The PDK used here is ASAP7 with modified .lib files: the timing, capacitance and power values were changed, while the .lef, .gds and wire RC files are unchanged. All results below are for the modified .lib, and differ from what the original PDK gives.

--- src/rtl/capture_pkg.sv ---
// Shared state encoding and trigger-mode constants for the ADC capture sequencer.
package capture_pkg;

  typedef enum logic [2:0] {
    ST_IDLE,
    ST_WAIT_INACT,
    ST_ARMED,
    ST_DELAY,
    ST_CAPTURE,
    ST_DONE
  } state_e;

  localparam logic [1:0] MODE_LOW_LEVEL  = 2'b00;
  localparam logic [1:0] MODE_HIGH_LEVEL = 2'b01;
  localparam logic [1:0] MODE_FALL_EDGE  = 2'b10;
  localparam logic [1:0] MODE_RISE_EDGE  = 2'b11;

  // Edge modes behave as their level counterpart with the wait-for-inactive step forced on.
  function automatic logic mode_is_edge(input logic [1:0] mode);
    return (mode == MODE_FALL_EDGE) || (mode == MODE_RISE_EDGE);
  endfunction

  function automatic logic mode_active_level(input logic [1:0] mode);
    return (mode == MODE_HIGH_LEVEL) || (mode == MODE_RISE_EDGE);
  endfunction

  function automatic logic mode_is_low_level(input logic [1:0] mode);
    return mode == MODE_LOW_LEVEL;
  endfunction

endpackage

--- src/rtl/trigger_qualifier.sv ---
// Registers the trigger once, compares it to the active level and requires N
// consecutive active cycles (counted only while enabled) before qualifying.
module trigger_qualifier #(
  parameter int FILT_WIDTH = 4
) (
  input  logic                  clk,
  input  logic                  reset_n,
  input  logic                  trig,
  input  logic                  level,
  input  logic [FILT_WIDTH-1:0] filter_len,
  input  logic                  enable,
  output logic                  active,
  output logic                  qualified
);

  logic                  trig_q;
  logic [FILT_WIDTH-1:0] filt_cnt;
  logic [FILT_WIDTH:0]   count_inc;

  assign active    = (trig_q == level);
  assign count_inc = {1'b0, filt_cnt} + {{FILT_WIDTH{1'b0}}, 1'b1};
  // filter_len arrives already normalised to at least 1.
  assign qualified = enable && active && (count_inc == {1'b0, filter_len});

  // NOTE: sequential state uses non-blocking assignments so every register
  // samples pre-edge values regardless of statement order.
  always_ff @(posedge clk) begin
    if (!reset_n) begin
      trig_q   <= 1'b0;
      filt_cnt <= '0;
    end else begin
      trig_q <= trig;
      if (!enable || !active) begin
        filt_cnt <= '0;
      end else if (filt_cnt != '1) begin
        filt_cnt <= count_inc[FILT_WIDTH-1:0];
      end
    end
  end

endmodule

--- src/rtl/adc_capture_sequencer.sv ---
// Arm/trigger/capture controller: qualifies a trigger, waits a programmable delay,
// then gates S samples per segment for a programmable number of segments.
module adc_capture_sequencer
  import capture_pkg::*;
#(
  parameter int DATA_WIDTH = 10,
  parameter int CNT_WIDTH  = 32,
  parameter int SEG_WIDTH  = 8,
  parameter int FILT_WIDTH = 4
) (
  input  logic                  clk_i,
  input  logic                  reset_n_i,
  input  logic                  trig_i,
  input  logic [DATA_WIDTH-1:0] adc_data_i,
  input  logic                  adc_or_i,
  input  logic                  cfg_arm_i,
  input  logic                  cfg_abort_i,
  input  logic [1:0]            cfg_mode_i,
  input  logic                  cfg_wait_i,
  input  logic [FILT_WIDTH-1:0] cfg_filter_i,
  input  logic [CNT_WIDTH-1:0]  cfg_delay_i,
  input  logic [CNT_WIDTH-1:0]  cfg_samples_i,
  input  logic [SEG_WIDTH-1:0]  cfg_segments_i,
  output logic                  armed_o,
  output logic                  capture_go_o,
  output logic                  capture_done_o,
  output logic                  aborted_o,
  output logic [DATA_WIDTH-1:0] sample_data_o,
  output logic                  sample_or_o,
  output logic                  sample_valid_o,
  output logic [SEG_WIDTH-1:0]  segment_idx_o,
  output logic [CNT_WIDTH-1:0]  trig_ts_o
);

  localparam logic [CNT_WIDTH-1:0]  CNT_ONE  = CNT_WIDTH'(1);
  localparam logic [SEG_WIDTH-1:0]  SEG_ONE  = SEG_WIDTH'(1);
  localparam logic [FILT_WIDTH-1:0] FILT_ONE = FILT_WIDTH'(1);

  state_e                state, state_next;
  logic                  arm_ready;
  logic                  arm_edge, take_arm, take_trig, abort_take;
  logic [1:0]            mode_r;
  logic                  wait_r, wait_eff, wait_arm;
  logic [FILT_WIDTH-1:0] filt_r;
  logic [CNT_WIDTH-1:0]  delay_r, samples_r;
  logic [SEG_WIDTH-1:0]  segs_r;
  logic [CNT_WIDTH-1:0]  cnt, ts_cnt;
  logic [SEG_WIDTH-1:0]  seg_cnt;
  logic                  last_seg;
  logic                  trig_active, trig_qual;

  // arm_ready is cleared by reset, so an arm held high through reset must drop first.
  assign arm_edge   = cfg_arm_i && arm_ready;
  assign abort_take = cfg_abort_i && (state != ST_IDLE);
  assign take_arm   = (state == ST_IDLE) && arm_edge && !cfg_abort_i;
  assign take_trig  = (state == ST_ARMED) && trig_qual && !cfg_abort_i;
  assign wait_arm   = cfg_wait_i || mode_is_edge(cfg_mode_i);
  assign wait_eff   = wait_r || mode_is_edge(mode_r);
  assign last_seg   = (seg_cnt == segs_r - SEG_ONE);

  trigger_qualifier #(
    .FILT_WIDTH(FILT_WIDTH)
  ) u_trig (
    .clk       (clk_i),
    .reset_n   (reset_n_i),
    .trig      (trig_i),
    .level     (!mode_is_low_level(mode_r) && mode_active_level(mode_r)),
    .filter_len(filt_r),
    .enable    (state == ST_ARMED),
    .active    (trig_active),
    .qualified (trig_qual)
  );

  // NOTE: state_next gets its default first so no path through the case infers a latch.
  always_comb begin
    state_next = state;
    unique case (state)
      ST_IDLE:       if (arm_edge) state_next = wait_arm ? ST_WAIT_INACT : ST_ARMED;
      ST_WAIT_INACT: if (!trig_active) state_next = ST_ARMED;
      ST_ARMED:      if (trig_qual) state_next = (delay_r != '0) ? ST_DELAY : ST_CAPTURE;
      ST_DELAY:      if (cnt == delay_r - CNT_ONE) state_next = ST_CAPTURE;
      ST_CAPTURE: begin
        if (cnt == samples_r - CNT_ONE) begin
          if (last_seg)      state_next = ST_DONE;
          else if (wait_eff) state_next = ST_WAIT_INACT;
          else               state_next = ST_ARMED;
        end
      end
      ST_DONE:       state_next = ST_IDLE;
      default:       state_next = ST_IDLE;
    endcase
    if (cfg_abort_i) state_next = ST_IDLE;
  end

  always_ff @(posedge clk_i) begin
    if (!reset_n_i) begin
      state          <= ST_IDLE;
      arm_ready      <= 1'b0;
      mode_r         <= MODE_LOW_LEVEL;
      wait_r         <= 1'b0;
      filt_r         <= FILT_ONE;
      delay_r        <= '0;
      samples_r      <= CNT_ONE;
      segs_r         <= SEG_ONE;
      cnt            <= '0;
      ts_cnt         <= '0;
      seg_cnt        <= '0;
      armed_o        <= 1'b0;
      capture_go_o   <= 1'b0;
      capture_done_o <= 1'b0;
      aborted_o      <= 1'b0;
      sample_data_o  <= '0;
      sample_or_o    <= 1'b0;
      sample_valid_o <= 1'b0;
      segment_idx_o  <= '0;
      trig_ts_o      <= '0;
    end else begin
      state          <= state_next;
      arm_ready      <= !cfg_arm_i;
      cnt            <= (state != state_next) ? '0 : cnt + CNT_ONE;
      ts_cnt         <= (ts_cnt == '1) ? ts_cnt : ts_cnt + CNT_ONE;

      armed_o        <= (state_next == ST_ARMED);
      capture_done_o <= (state == ST_DONE) && !cfg_abort_i;
      aborted_o      <= abort_take;
      sample_data_o  <= adc_data_i;
      sample_or_o    <= adc_or_i;
      sample_valid_o <= (state == ST_CAPTURE) && !cfg_abort_i;
      // Follows seg_cnt one cycle late so the index stays aligned with valid samples.
      segment_idx_o  <= seg_cnt;

      if (take_arm) begin
        mode_r    <= cfg_mode_i;
        wait_r    <= cfg_wait_i;
        filt_r    <= (cfg_filter_i == '0) ? FILT_ONE : cfg_filter_i;
        delay_r   <= cfg_delay_i;
        samples_r <= (cfg_samples_i == '0) ? CNT_ONE : cfg_samples_i;
        segs_r    <= (cfg_segments_i == '0) ? SEG_ONE : cfg_segments_i;
        seg_cnt   <= '0;
        ts_cnt    <= '0;
      end

      if (take_trig) trig_ts_o <= ts_cnt;

      if ((state == ST_CAPTURE) &&
          ((state_next == ST_WAIT_INACT) || (state_next == ST_ARMED))) begin
        seg_cnt <= seg_cnt + SEG_ONE;
      end

      if (abort_take || (state == ST_DONE)) capture_go_o <= 1'b0;
      else if (take_trig)                   capture_go_o <= 1'b1;
    end
  end

endmodule

--- config.mk ---
export PLATFORM = asap7
export DESIGN_NAME = adc_capture_sequencer
export DESIGN_NICKNAME = d
export VERILOG_FILES = /design/src/rtl/capture_pkg.sv /design/src/rtl/trigger_qualifier.sv /design/src/rtl/adc_capture_sequencer.sv
export SDC_FILE = /design/constraint.sdc
export NUM_CORES = 1
export LEC_CHECK = 0
export BC_NLDM_LIB_FILES = /design/modified/asap7sc7p5t_AO_RVT_FF_nldm_211120.lib /design/modified/asap7sc7p5t_INVBUF_RVT_FF_nldm_220122.lib /design/modified/asap7sc7p5t_OA_RVT_FF_nldm_211120.lib /design/modified/asap7sc7p5t_SIMPLE_RVT_FF_nldm_211120.lib /design/modified/asap7sc7p5t_SEQ_RVT_FF_nldm_220123.lib
export BUFFER_PORTS_ARGS = -buffer_cell BUFx2_ASAP7_75t_R
export CAP_MARGIN = 20
export CORE_UTILIZATION = 60
export CORNER = BC
export DETAILED_ROUTE_END_ITERATION = 6
export PLACE_DENSITY = 0.84
export SETUP_SLACK_MARGIN = 15.0
export SYNTH_ARGS = -nofsm -noshare
export SYNTH_HDL_FRONTEND = slang
export SYNTH_SLANG_ARGS = --single-unit
--- constraint.sdc ---
# times in ps, capacitances in fF
create_clock -name clk_i -period 500 [get_ports clk_i]
set_input_delay 100 -clock clk_i [delete_from_list [all_inputs] [get_ports clk_i]]
set_output_delay 100 -clock clk_i [all_outputs]
set_load 2 [all_outputs]
--- asap7_excerpts/config.mk ---
# Some lines of asap7/config.mk
# A value set with ?= is a default, which the design's own settings replace.
export DONT_USE_CELLS          = *x1p*_ASAP7* *xp*_ASAP7*
export DONT_USE_CELLS          += SDF* ICG*
export IO_PLACER_H             ?= M4
export IO_PLACER_V             ?= M5
export MIN_ROUTING_LAYER       ?= M2
export MIN_CLK_ROUTING_LAYER   ?= M4
export MAX_ROUTING_LAYER       ?= M7
--- asap7_excerpts/tech.lef ---
# Some lines of asap7/lef/asap7_tech_1x_201209.lef
LAYER M2
  TYPE ROUTING ;
  DIRECTION HORIZONTAL ;
  WIDTH 0.018 ;
  PITCH 0.045 0.036 ;
END M2
LAYER M3
  TYPE ROUTING ;
  DIRECTION VERTICAL ;
  PITCH 0.036 ;
  WIDTH 0.018 ;
END M3
LAYER M4
  TYPE ROUTING ;
  DIRECTION HORIZONTAL ;
  PITCH 0.048 ;
  WIDTH 0.024 ;
END M4
LAYER M5
  TYPE ROUTING ;
  DIRECTION VERTICAL ;
  PITCH 0.048 ;
  WIDTH 0.024 ;
END M5
LAYER M6
  TYPE ROUTING ;
  DIRECTION HORIZONTAL ;
  PITCH 0.064 ;
  WIDTH 0.032 ;
END M6
LAYER M7
  TYPE ROUTING ;
  DIRECTION VERTICAL ;
  PITCH 0.064 ;
  WIDTH 0.032 ;
  TYPE ROUTING ;
  DIRECTION VERTICAL ;
END M7
# Some lines of asap7/lef/asap7sc7p5t_28_R_1x_220121a.lef
SITE asap7sc7p5t
  CLASS CORE ;
  SIZE 0.054 BY 0.270 ;
END asap7sc7p5t
--- asap7_excerpts/setRC.tcl ---
# Some lines of asap7/setRC.tcl
# kohm/um and fF/um, for estimates until the routed wires are extracted.
set_layer_rc -layer M2 -resistance 4.62311E-02 -capacitance 1.84542E-01
set_layer_rc -layer M3 -resistance 3.63251E-02 -capacitance 1.53955E-01
set_layer_rc -layer M4 -resistance 2.03083E-02 -capacitance 1.89434E-01
set_layer_rc -layer M5 -resistance 1.93005E-02 -capacitance 1.71593E-01
set_layer_rc -layer M6 -resistance 1.18619E-02 -capacitance 1.76146E-01
set_layer_rc -layer M7 -resistance 1.25311E-02 -capacitance 1.47030E-01
set_wire_rc -signal -resistance 3.23151E-02 -capacitance 1.73323E-01
set_wire_rc -clock -resistance 5.13971E-02 -capacitance 1.44549E-01
--- asap7_excerpts/modified/cells.lib ---
/* Modified .lib (not the original ASAP7 values) */
/* An excerpt, not the whole library; the values are the modified ones that the flow read. It holds,
   for a selection of cell families, the type with the most instances after synthesis. Some cells of
   the worst setup path after layout are included. Some of that path's arcs have their delay table,
   with only the index points near the path's slews and loads. Further tables are examples, with
   their first few index points only. Units and nominal conditions, the same in each file, are given
   once. Other cells, attributes and tables are omitted. */
/* /design/modified/asap7sc7p5t_AO_RVT_FF_nldm_211120.lib (modified) */
library (asap7sc7p5t_AO_RVT_FF_nldm_211120) {
  delay_model : table_lookup;
  capacitive_load_unit (1,ff);
  leakage_power_unit : "1pW";
  time_unit : "1ps";
  voltage_unit : "1V";
  input_threshold_pct_fall : 50;
  input_threshold_pct_rise : 50;
  nom_voltage : 0.77;
  output_threshold_pct_fall : 50;
  output_threshold_pct_rise : 50;
  slew_lower_threshold_pct_fall : 10;
  slew_lower_threshold_pct_rise : 10;
  slew_upper_threshold_pct_fall : 90;
  slew_upper_threshold_pct_rise : 90;
  lu_table_template (delay_template_7x7_x1) {
    variable_1 : input_net_transition;
    variable_2 : total_output_net_capacitance;
  }
  cell (AO21x1_ASAP7_75t_R) {
    area : 0.08748;
    leakage_power () {
      value : 146.807;
    }
    pin (Y) {
      direction : output;
      function : "(A1 * A2) + (B)";
      timing () {
        related_pin : "A1";
        timing_sense : positive_unate;
        timing_type : combinational;
        cell_rise (delay_template_7x7_x1) {
          index_1 ("5, 10");
          index_2 ("0.72, 1.44, 2.88");
          values ( \
            "13.5361, 16.0332, 20.5059", \
            "14.4999, 17.0011, 21.4678" \
          );
        }
      }
    }
    pin (A1) {
      direction : input;
      capacitance : 0.651008;
    }
    pin (A2) {
      direction : input;
      capacitance : 0.665882;
    }
    pin (B) {
      direction : input;
      capacitance : 0.666186;
    }
  }
}
/* /design/modified/asap7sc7p5t_INVBUF_RVT_FF_nldm_220122.lib (modified) */
library (asap7sc7p5t_INVBUF_RVT_FF_nldm_211120) {
  lu_table_template (delay_template_7x7_x1) {
    variable_1 : input_net_transition;
    variable_2 : total_output_net_capacitance;
  }
  cell (BUFx2_ASAP7_75t_R) {
    area : 0.0729;
    leakage_power () {
      value : 165.259;
    }
    pin (Y) {
      direction : output;
      function : "A";
      timing () {
        related_pin : "A";
        timing_sense : positive_unate;
        timing_type : combinational;
        cell_rise (delay_template_7x7_x1) {
          index_1 ("5, 10");
          index_2 ("1.44, 2.88");
          values ( \
            "9.36809, 11.0564", \
            "10.4938, 12.1778" \
          );
        }
      }
    }
    pin (A) {
      direction : input;
      capacitance : 0.594353;
    }
  }
  cell (INVx1_ASAP7_75t_R) {
    area : 0.04374;
    leakage_power () {
      value : 51.8598;
    }
    pin (Y) {
      direction : output;
      function : "!A";
      timing () {
        related_pin : "A";
        timing_sense : negative_unate;
        timing_type : combinational;
        cell_rise (delay_template_7x7_x1) {
          index_1 ("5, 10");
          index_2 ("0.72, 1.44, 2.88");
          values ( \
            "5.19954, 7.1766, 11.048", \
            "6.6792, 8.86013, 12.7141" \
          );
        }
      }
    }
    pin (A) {
      direction : input;
      capacitance : 0.519624;
    }
  }
}
/* /design/modified/asap7sc7p5t_OA_RVT_FF_nldm_211120.lib (modified) */
library (asap7sc7p5t_OA_RVT_FF_nldm_211120) {
  lu_table_template (delay_template_7x7_x1) {
    variable_1 : input_net_transition;
    variable_2 : total_output_net_capacitance;
  }
  power_lut_template (power_template_7x7_x1) {
    variable_1 : input_transition_time;
    variable_2 : total_output_net_capacitance;
  }
  cell (OA211x2_ASAP7_75t_R) {
    area : 0.11664;
    leakage_power () {
      value : 248.306;
    }
    pin (Y) {
      direction : output;
      function : "(A1 * B * C) + (A2 * B * C)";
      timing () {
        related_pin : "A1";
        timing_sense : positive_unate;
        timing_type : combinational;
        cell_rise (delay_template_7x7_x1) {
          index_1 ("5, 10, 20");
          index_2 ("1.44, 2.88");
          values ( \
            "15.1, 17.3499", \
            "16.2074, 18.3826", \
            "18.3394, 20.5675" \
          );
        }
      }
      internal_power () {
        related_pin : "C";
        when : "(!A1 * A2 * B)";
        rise_power (power_template_7x7_x1) {
          index_1 ("5, 10, 20");
          index_2 ("1.44, 2.88");
          values ( \
            "0.418437, 0.429376", \
            "0.414556, 0.425125", \
            "0.40974, 0.418669" \
          );
        }
      }
    }
    pin (A1) {
      direction : input;
      capacitance : 0.38964;
    }
    pin (A2) {
      direction : input;
      capacitance : 0.410702;
    }
    pin (B) {
      direction : input;
      capacitance : 0.314652;
    }
    pin (C) {
      direction : input;
      capacitance : 0.322028;
    }
  }
}
/* /design/modified/asap7sc7p5t_SIMPLE_RVT_FF_nldm_211120.lib (modified) */
library (asap7sc7p5t_SIMPLE_RVT_FF_nldm_250407) {
  lu_table_template (delay_template_7x7) {
    variable_1 : input_net_transition;
    variable_2 : total_output_net_capacitance;
  }
  power_lut_template (power_template_7x7) {
    variable_1 : input_transition_time;
    variable_2 : total_output_net_capacitance;
  }
  cell (AND2x4_ASAP7_75t_R) {
    area : 0.1458;
    pin (Y) {
      direction : output;
      function : "(A * B)";
      timing () {
        related_pin : "B";
        timing_sense : positive_unate;
        timing_type : combinational;
        cell_rise (delay_template_7x7) {
          index_1 ("5, 10");
          index_2 ("2.88, 5.76");
          values ( \
            "9.97493, 11.7471", \
            "11.0095, 12.7789" \
          );
        }
      }
    }
    pin (A) {
      direction : input;
      capacitance : 1.09444;
    }
    pin (B) {
      direction : input;
      capacitance : 1.05468;
    }
  }
  cell (AND3x1_ASAP7_75t_R) {
    area : 0.08748;
    cell_leakage_power : 108.975;
    leakage_power () {
      value : 108.975;
    }
    pin (Y) {
      direction : output;
      function : "(A * B * C)";
    }
    pin (A) {
      direction : input;
      capacitance : 0.633722;
    }
    pin (B) {
      direction : input;
      capacitance : 0.594074;
    }
    pin (C) {
      direction : input;
      capacitance : 0.626054;
    }
  }
  cell (MAJx2_ASAP7_75t_R) {
    area : 0.13122;
    cell_leakage_power : 218.432;
    leakage_power () {
      value : 218.432;
    }
    pin (Y) {
      direction : output;
      function : "(A * B) + (A * C) + (B * C)";
      timing () {
        related_pin : "A";
        timing_sense : positive_unate;
        timing_type : combinational;
        cell_rise (delay_template_7x7) {
          index_1 ("5, 10");
          index_2 ("1.44, 2.88");
          values ( \
            "13.3966, 15.4693", \
            "14.561, 16.6304" \
          );
        }
      }
    }
    pin (A) {
      direction : input;
      capacitance : 0.488466;
    }
    pin (B) {
      direction : input;
      capacitance : 0.925518;
    }
    pin (C) {
      direction : input;
      capacitance : 0.797024;
    }
  }
  cell (NAND2x1_ASAP7_75t_R) {
    area : 0.08748;
    cell_leakage_power : 194.971;
    leakage_power () {
      value : 194.971;
    }
    pin (Y) {
      direction : output;
      function : "(!A) + (!B)";
      timing () {
        related_pin : "A";
        timing_sense : negative_unate;
        timing_type : combinational;
        cell_rise (delay_template_7x7) {
          index_1 ("5, 10");
          index_2 ("0.72, 1.44");
          values ( \
            "6.20395, 7.80576", \
            "7.51518, 9.12656" \
          );
        }
      }
      internal_power () {
        related_pin : "B";
        rise_power (power_template_7x7) {
          index_1 ("5, 10, 20");
          index_2 ("0.72, 1.44, 2.88");
          values ( \
            "0.31856, 0.348289, 0.375491", \
            "0.290546, 0.316339, 0.34634", \
            "0.280642, 0.296072, 0.316773" \
          );
        }
      }
    }
    pin (A) {
      direction : input;
      capacitance : 0.755286;
    }
    pin (B) {
      direction : input;
      capacitance : 0.756385;
    }
  }
  cell (NOR2x1_ASAP7_75t_R) {
    area : 0.08748;
    cell_leakage_power : 60.0935;
    leakage_power () {
      value : 60.0935;
    }
    pin (Y) {
      direction : output;
      function : "(!A * !B)";
      timing () {
        related_pin : "A";
        timing_sense : negative_unate;
        timing_type : combinational;
        cell_rise (delay_template_7x7) {
          index_1 ("5, 10");
          index_2 ("0.72, 1.44");
          values ( \
            "8.23732, 10.5307", \
            "9.71692, 12.0835" \
          );
        }
      }
    }
    pin (A) {
      direction : input;
      capacitance : 0.860658;
    }
    pin (B) {
      direction : input;
      capacitance : 0.87231;
    }
  }
  cell (OR2x2_ASAP7_75t_R) {
    area : 0.08748;
    pin (Y) {
      direction : output;
      function : "(A) + (B)";
      timing () {
        related_pin : "B";
        timing_sense : positive_unate;
        timing_type : combinational;
        cell_fall (delay_template_7x7) {
          index_1 ("10, 20");
          index_2 ("1.44, 2.88");
          values ( \
            "19.4873, 22.184", \
            "22.8194, 25.5011" \
          );
        }
      }
    }
    pin (A) {
      direction : input;
      capacitance : 0.424848;
    }
    pin (B) {
      direction : input;
      capacitance : 0.423311;
    }
  }
  cell (OR3x1_ASAP7_75t_R) {
    area : 0.08748;
    cell_leakage_power : 90.2803;
    leakage_power () {
      value : 90.2803;
    }
    pin (Y) {
      direction : output;
      function : "(A) + (B) + (C)";
    }
    pin (A) {
      direction : input;
      capacitance : 0.483734;
    }
    pin (B) {
      direction : input;
      capacitance : 0.453758;
    }
    pin (C) {
      direction : input;
      capacitance : 0.478238;
    }
  }
  cell (OR3x2_ASAP7_75t_R) {
    area : 0.10206;
    pin (Y) {
      direction : output;
      function : "(A) + (B) + (C)";
      timing () {
        related_pin : "C";
        timing_sense : positive_unate;
        timing_type : combinational;
        cell_fall (delay_template_7x7) {
          index_1 ("10, 20, 40");
          index_2 ("1.44, 2.88");
          values ( \
            "27.8561, 31.0664", \
            "29.7253, 32.9314", \
            "32.9759, 36.2501" \
          );
        }
      }
    }
    pin (A) {
      direction : input;
      capacitance : 0.484383;
    }
    pin (B) {
      direction : input;
      capacitance : 0.453719;
    }
    pin (C) {
      direction : input;
      capacitance : 0.476122;
    }
  }
  cell (OR4x2_ASAP7_75t_R) {
    area : 0.11664;
    pin (Y) {
      direction : output;
      function : "(A) + (B) + (C) + (D)";
      timing () {
        related_pin : "C";
        timing_sense : positive_unate;
        timing_type : combinational;
        cell_fall (delay_template_7x7) {
          index_1 ("20, 40, 80");
          index_2 ("2.88, 5.76");
          values ( \
            "40.7514, 46.5209", \
            "44.4733, 50.2522", \
            "50.4801, 56.4595" \
          );
        }
      }
    }
    pin (A) {
      direction : input;
      capacitance : 0.486145;
    }
    pin (B) {
      direction : input;
      capacitance : 0.454338;
    }
    pin (C) {
      direction : input;
      capacitance : 0.452645;
    }
    pin (D) {
      direction : input;
      capacitance : 0.465989;
    }
  }
  cell (OR5x1_ASAP7_75t_R) {
    area : 0.11664;
    pin (Y) {
      direction : output;
      function : "(A) + (B) + (C) + (D) + (E)";
      timing () {
        related_pin : "C";
        timing_sense : positive_unate;
        timing_type : combinational;
        cell_fall (delay_template_7x7) {
          index_1 ("20, 40, 80, 160");
          index_2 ("2.88, 5.76");
          values ( \
            "44.8788, 54.2251", \
            "48.5723, 57.9574", \
            "54.2772, 63.9087", \
            "63.7369, 73.565" \
          );
        }
      }
    }
    pin (A) {
      direction : input;
      capacitance : 0.419832;
    }
    pin (B) {
      direction : input;
      capacitance : 0.386634;
    }
    pin (C) {
      direction : input;
      capacitance : 0.385151;
    }
    pin (D) {
      direction : input;
      capacitance : 0.385451;
    }
    pin (E) {
      direction : input;
      capacitance : 0.41562;
    }
  }
  cell (XNOR2x2_ASAP7_75t_R) {
    area : 0.16038;
    cell_leakage_power : 367.389;
    leakage_power () {
      value : 367.389;
    }
    pin (Y) {
      direction : output;
      function : "(A * B) + (!A * !B)";
    }
    pin (A) {
      direction : input;
      capacitance : 0.984838;
    }
    pin (B) {
      direction : input;
      capacitance : 0.923049;
    }
  }
  cell (XOR2x2_ASAP7_75t_R) {
    area : 0.16038;
    pin (Y) {
      direction : output;
      function : "(A * !B) + (!A * B)";
      timing () {
        related_pin : "B";
        timing_sense : non_unate;
        timing_type : combinational;
        cell_rise (delay_template_7x7) {
          index_1 ("5, 10, 20, 40");
          index_2 ("1.44, 2.88");
          values ( \
            "19.2426, 21.3633", \
            "20.5676, 22.6944", \
            "22.9654, 25.0903", \
            "26.5527, 28.6682" \
          );
        }
      }
    }
    pin (A) {
      direction : input;
      capacitance : 0.906202;
    }
    pin (B) {
      direction : input;
      capacitance : 0.984383;
    }
  }
}
/* /design/modified/asap7sc7p5t_SEQ_RVT_FF_nldm_220123.lib (modified) */
library (asap7sc7p5t_SEQ_RVT_FF_nldm_220123) {
  lu_table_template (delay_template_7x7) {
    variable_1 : input_net_transition;
    variable_2 : total_output_net_capacitance;
  }
  power_lut_template (passive_power_template_7x1) {
    variable_1 : input_transition_time;
  }
  cell (DFFHQNx1_ASAP7_75t_R) {
    area : 0.2916;
    leakage_power () {
      value : 373.731;
    }
    pin (QN) {
      direction : output;
      function : "IQN";
      timing () {
        related_pin : "CLK";
        timing_sense : non_unate;
        timing_type : rising_edge;
        cell_fall (delay_template_7x7) {
          index_1 ("5, 10, 20");
          index_2 ("2.88, 5.76, 11.52");
          values ( \
            "48.6316, 58.9978, 76.2876", \
            "50.4211, 60.7862, 78.0588", \
            "53.5917, 63.9602, 81.2682" \
          );
        }
      }
    }
    pin (CLK) {
      direction : input;
      capacitance : 0.480249;
      internal_power () {
        when : "(!D * !QN)";
        fall_power (passive_power_template_7x1) {
          index_1 ("5, 10");
          values ( \
            "0.737237, 0.731286" \
          );
        }
      }
    }
    pin (D) {
      direction : input;
      capacitance : 0.571642;
    }
    ff (IQN,IQNN) {
      clocked_on : "CLK";
      next_state : "!D";
    }
  }
}
The following results are with the modified .lib, not the original.
* Yosys cells after proc, flatten, opt, wreduce, memory -nomap -nowiden *
Index checks and enable logic that the tools add are counted.
Widths: inputs -> output; s select.

word-level totals
  bits in registers = 216
  input bits = 95
  output and inout bits = 56
  word-level logic and storage cells = 103

operators by class
  add/subtract/negate cells = 7
  eq/ne operators = 20
  muxes and demuxes = 16
  bitwise operators = 1
  reduce and logical (&&, ||, !) cells = 37

operators with widths
  kind                   number
  $add 32x1->32 const B  2
  $eq 32x32->1           2
  $sub 32x1->32 const B  2
  $eq 32x32->1 const B   1
  $logic_not 32->1       1
  $mux 32                1
  $reduce_bool 32->1     1
  $mux 3                 8
  $mux 8                 3
  $pmux 3 s5             1
  $logic_and 1x1->1      12
  $eq 3x2->1 const B     3
  $add 8x1->8 const B    1
  $eq 2x2->1 const B     4
  $eq 8x8->1             1
  $logic_not 8->1        1
  $logic_or 1x1->1       8
  $reduce_or 2->1        4
  $sub 8x1->8 const B    1
  $eq 3x1->1 const B     2
  $eq 3x3->1 const B     2
  $add 4x1->5 const B    1
  $eq 5x4->1             1
  $logic_not 1->1        5
  other kinds (12)       13

* Longest topological paths before layout *
  word-level depth = 13
  mapped depth = 14
  mapped depth without buffers = 11

* Cells and area by module *
A second synthesis with hierarchy kept.

unflattened totals
  cells, all modules = 1478
  area, all modules = 182.731 sq um

by module, submodules not included
  module                 instances  cells each  area each (sq um)
  adc_capture_sequencer  1          1449        178.532
  trigger_qualifier      1          29          4.199

* Worst setup path after synthesis *
No wires, ideal clock.

  kind = register to register
  from = reg cnt[1]
  to = reg cnt[31]
  setup time = 17.2 ps
  arrival time = 403.9 ps
  required time = 482.8 ps
  setup slack = 78.9 ps
  stages on the path, launching flop included = 12
  period minus slack after synthesis = 421.1 ps
  cell sequence = DFFHQNx1 OR5x1 OR5x1 OR5x1 OR4x2 OR4x2 OR3x2 OR2x2 OR3x2 OR2x2 XOR2x2 AND2x4

on the way
  word-level cells in the longest chain between the ends = 6

RTL lines
  item                             line                                                      source
  start, declared                  adc_capture_sequencer.sv:47                               logic [CNT_WIDTH-1:0] cnt, ts_cnt;
  start signal, assigned           adc_capture_sequencer.sv:120                              cnt <= (state != state_next) ? '0 : cnt + CNT_ONE;
  $eq 32x32->1 (on tied branches)  adc_capture_sequencer.sv:83, adc_capture_sequencer.sv:81
  $mux 3 (on tied branches)        adc_capture_sequencer.sv:83, adc_capture_sequencer.sv:81
  $pmux 3 s5                       adc_capture_sequencer.sv:77                               unique case (state)
  $mux 3                           adc_capture_sequencer.sv:92                               if (cfg_abort_i) state_next = ST_IDLE;
  $ne 3x3->1                       adc_capture_sequencer.sv:120
  $reduce_or 2->1 (no line)        -

Several ways; a longest one is shown, not always the timed one.
A chain may end at the register's enable or synchronous reset.

* Worst setup path in the final report *
  from = reg cnt[2]
  to = reg cnt[31]

The elaborated chain is that of the path after synthesis.

* Cells and area after synthesis, for the excerpt's cell types *
cells by type
  cell                           number  area of all instances (sq um)
  DFFHQNx1                       216     62.986
  BUFx2                          171     12.466
  NAND2x1                        156     13.647
  OA211x2                        128     14.930
  INVx1                          109     4.768
  AND3x1                         92      8.048
  XNOR2x2                        63      10.104
  OR3x1                          47      4.112
  XOR2x2                         37      5.934
  OR2x2                          27      2.362
  AO21x1                         25      2.187
  NOR2x1                         23      2.012
  OR5x1                          18      2.100
  MAJx2                          2       0.262
  OR4x2                          2       0.233
  OR3x2                          2       0.204
  AND2x4                         1       0.146
  types not in the excerpt (23)  261     28.912
  total                          1380    175.412

* Cell delays on the worst setup path of the routed design *
Loads are pin plus wire capacitance. Wire resistance can move a delay away from a plain table lookup.

launch
  kind = register to register
  clock arrival at the launching flip-flop = 49.6 ps

arc by arc
  cell      arc      edge in and out  wire delay to the input (ps)  input slew (ps)  load (fF)  cell delay (ps)  arrival at the output (ps)
  DFFHQNx1  CLK->QN  rise->fall       0.0                           9.1              6.15       61.4             111.0
  OR5x1     C->Y     fall->fall       0.4                           48.2             3.82       52.5             164.0
  OR5x1     E->Y     fall->fall       0.4                           31.8             3.11       48.5             212.8
  OR5x1     D->Y     fall->fall       0.4                           27.3             3.95       50.5             263.7
  OR4x2     C->Y     fall->fall       0.5                           32.6             3.15       43.6             307.8
  OR4x2     D->Y     fall->fall       0.2                           18.8             2.70       40.0             348.0
  OR3x2     C->Y     fall->fall       0.4                           17.9             2.80       32.3             380.7
  OR2x2     B->Y     fall->fall       0.1                           15.8             2.23       22.8             403.7
  OR3x2     C->Y     fall->fall       0.2                           12.0             2.03       29.5             433.4
  OR2x2     B->Y     fall->fall       0.1                           13.7             1.74       21.3             454.7
  XOR2x2    B->Y     fall->rise       0.1                           10.5             1.31       20.4             475.3
  AND2x4    B->Y     rise->rise       0.1                           7.2              0.69       9.1              484.5

end of the path
  arrival time = 484.6 ps
  required time = 541.0 ps
  setup slack = 56.5 ps

The following results are with the modified .lib, not the original.
==> results.sh <==
export IMPL_seq_area_frac_synth=0.359
export IMPL_top_layer="M5"
export IMPL_cts_tree="built"
export IMPL_synth_top_area_cell="DFFHQNx1"
export IMPL_synth_area_leaders="DFFHQNx1 (36%), OA211x2 (8.5%), NAND2x1 (7.8%)"
export IMPL_finalSetupViolations=0
export IMPL_yosys_cell_types_count=40
export IMPL_drt_first_pass_iters=4
export IMPL_cts_root_buf="BUFx4"
export IMPL_num_vias=11864
export IMPL_start_util=0.604
export IMPL_m2_length_um=1240
export IMPL_antennaDiodeCount=0
export IMPL_crit_buf_inv=0
export IMPL_cp_arrival_ps=485
export IMPL_synth_nets=1475
export IMPL_grt_start_max_net_pins=118
export IMPL_hp_class="reg -> reg"
export IMPL_syn_inst=1380
export IMPL_die_area_sq_um=365
export IMPL_powerDensity_nw_per_um2=8150
export IMPL_clockBufferDepth=3
export IMPL_drive_above_1_share=0.409
export IMPL_min_period_ps=444
export IMPL_yosysWarnings=1
export IMPL_critPathRequiredTime_ps=541
export IMPL_yosysMostFrequentCell="DFFHQNx1"
export IMPL_grt_pass1_vias=11201
export IMPL_cts_setup_buffers=0
export IMPL_totalWireLength_um=3430
export IMPL_ys_ff_latch=216
export IMPL_routedWlPerCell_um=2.24
export IMPL_dpl_hpwl_um=2500
export IMPL_avgSynthCellArea_sq_um=0.127
export IMPL_globalplace_congestion=0.609
export IMPL_port_buffers=150
export IMPL_ant_nets=0
export IMPL_fin_setup_tns_ps=0
export IMPL_ff2ff_setup_slack_ps=56
export IMPL_die_y_um=19.1
export IMPL_min_period_over_period=0.887
export IMPL_pin_count=151
export IMPL_ctsHoldBuffers=0
export IMPL_grt_pass1_wl_um=5360
export IMPL_drtIter0Drc=251
export IMPL_synth_top_cell_area_share=0.359
export IMPL_core_area_sq_um=290
export IMPL_area_growth_pct=5.06
export IMPL_cpMostUsedCell="OR5x1"
export IMPL_final_nets=1482
export IMPL_cp_slowest_stage_delay_ps=61
export IMPL_crit_slowest_cell="DFFHQNx1"
export IMPL_end_kind="flop"
export IMPL_holdPathStages=1
export IMPL_crit_fanout=8
export IMPL_wl_m4_um=300
export IMPL_cts_sinks=216
export IMPL_start_kind="flop"
export IMPL_synth_ff_type="DFFHQNx1"
export IMPL_htreeDepth=1
export IMPL_cp_top_family="simple AND/OR/NAND/NOR gates"
export IMPL_place_worst_setup_slack_ps=54.3
export IMPL_grt_overflow=0
export IMPL_synthTopCellsByCount="DFFHQNx1 (216), BUFx2 (171), NAND2x1 (156)"
export IMPL_slew_limit_headroom=0.471
export IMPL_die_w_um=19.1
export IMPL_worst_slack_ps=56.5
export IMPL_cap_violations=0
export IMPL_synth_area_sq_um=175
export IMPL_clk_latency_ps=52
export IMPL_p_leak_nw=269
export IMPL_fin_skew_ps=4.56
export IMPL_tightest_slew_ps=169
export IMPL_reg2reg_depth=11
export IMPL_path_clk_slew_ps=9
export IMPL_viasPerCell=7.75
export IMPL_max_freq_mhz=2250
export IMPL_cts_buffers=24
export IMPL_nFillCells=1493
export IMPL_rsz0062_at_grt="false"
export IMPL_async_flop_share=0
export IMPL_post_cts_resized=0
export IMPL_peakVddDrop_v=0.00337
export IMPL_rows=63
export IMPL_path_depth=11
export IMPL_finalMaxSlewViolations=0
export IMPL_drc=0
export IMPL_status="complete, no violations"
export IMPL_final_hold_violation_count=0
export IMPL_track_usage=0.110
export IMPL_wl_m3_um=1740
export IMPL_cp_cell_sequence="OR5x1 -> OR5x1 -> OR5x1 -> OR4x2 -> OR4x2 -> OR3x2 -> OR2x2 -> OR3x2 -> OR2x2 -> XOR2x2 -> AND2x4"
export IMPL_worstSetupPathType="reg -> reg"
==> power breakdown <==
| part | switching [mW] | internal, mW |
|---|---|---|
| registers | 0.0156 | 0.680 |
| logic | 0.0847 | 0.152 |
| clock network | 0.229 | 0.340 |
| total | 0.329 | 1.17 |
==> cells in the final DEF (no fill, tap or decap), drive strengths merged <==
master and instances:
OR4 25, AO21 25, AOI221 1, AOI211 3, AND4 40, NOR2 23
XNOR2 63, NAND2 156, OA31 1, DFFHQN 216, OAI22 1, OR3 55
AOI22 1, OA21 25, XOR2 37, MAJ 2, OA221 1, OR5 18
AO32 2, NAND3 5, AND3 92, AO31 1, OAI21 16, OA22 4
NOR3 5, OA211 128, AND2 70, AOI21 24, AO211 4, INV 118
OR2 32, AND5 22, BUF 189
==> layout make-up <==
cell class / instances / area, sq um / area share
repair buffers: 154 / 11.3 / 0.0616
clock inverters: 9 / 0.656 / 0.00356
well taps: 126 / 3.67 / 0.0199
flip-flops and latches: 216 / 63.0 / 0.342
inverters: 109 / 4.77 / 0.0259
multi-input cells: 882 / 95.0 / 0.515
clock buffers: 35 / 5.90 / 0.0320
==> final timing paths <==
kind / startpoint / endpoint
hold reg to reg: ts_cnt[31]$_SDFFE_PP0N_ / ts_cnt[31]$_SDFFE_PP0N_
setup reg to reg: cnt[2]$_SDFF_PP0_ / cnt[31]$_SDFF_PP0_
hold / removal: ts_cnt[31]$_SDFFE_PP0N_ / ts_cnt[31]$_SDFFE_PP0N_
setup / recovery: cnt[2]$_SDFF_PP0_ / cnt[31]$_SDFF_PP0_
==> stage by stage <==
stage / total power [mW] / area (sq um) / instances / utilization / hold slack, ps
after CTS: 1.50 / 184 / 1531 / 0.635 / 46.4
final: 1.50 / 184 / 1531 / 0.635 / 46.6
after global routing: 1.53 / 184 / 1531 / 0.635 / 47.8
after detailed placement: 0.946 / 178 / 1487 / 0.612 / 45.7
after global placement: 0.944 / 178 / 1487 / 0.612 / 45.7
after floorplan: 0.922 / 175 / 1380 / - / 44.0
==> sequential cells by signal (all words and copies together), names as in the netlist, 2 cells and up <==
register	cells
state	3
sample_data_o	10
segs_r	8
segment_idx_o	8
delay_r	32
samples_r	32
cnt	32
u_trig.filt_cnt	4
mode_r	2
seg_cnt	8
filt_r	4
trig_ts_o	32
ts_cnt	32
==> cells by family after synthesis <==
| logic type | count (synthesis) | share of synthesized area |
|---|---|---|
| buffers and inverters | 282 | 0.0996 |
| xor gates and xnor gates | 100 | 0.0914 |
| DFF | 216 | 0.359 |
| AOI/OAI and AO/OA | 237 | 0.158 |
| adders and majority gates | 2 | 0.00150 |
| and+or+nand+nor | 543 | 0.290 |
==> worst register-to-register path: stages (launching register included) <==
cell,delay (ps)
DFFHQNx1,61
OR5x1,53
OR5x1,49
OR5x1,51
OR4x2,44
OR4x2,40
OR3x2,33
OR2x2,23
OR3x2,30
OR2x2,21
XOR2x2,21
AND2x4,9
==> layer usage <==
metal | vias to the layer above | global-route usage
M4 | 143 | 0.0283
M2 | 6384 | 0.233
M7 | - | 0
M1 | 4685 | -
M5 | 0 | 0.0295
M6 | 0 | 0
M3 | 652 | 0.240
(Power assumes the default switching activity.)
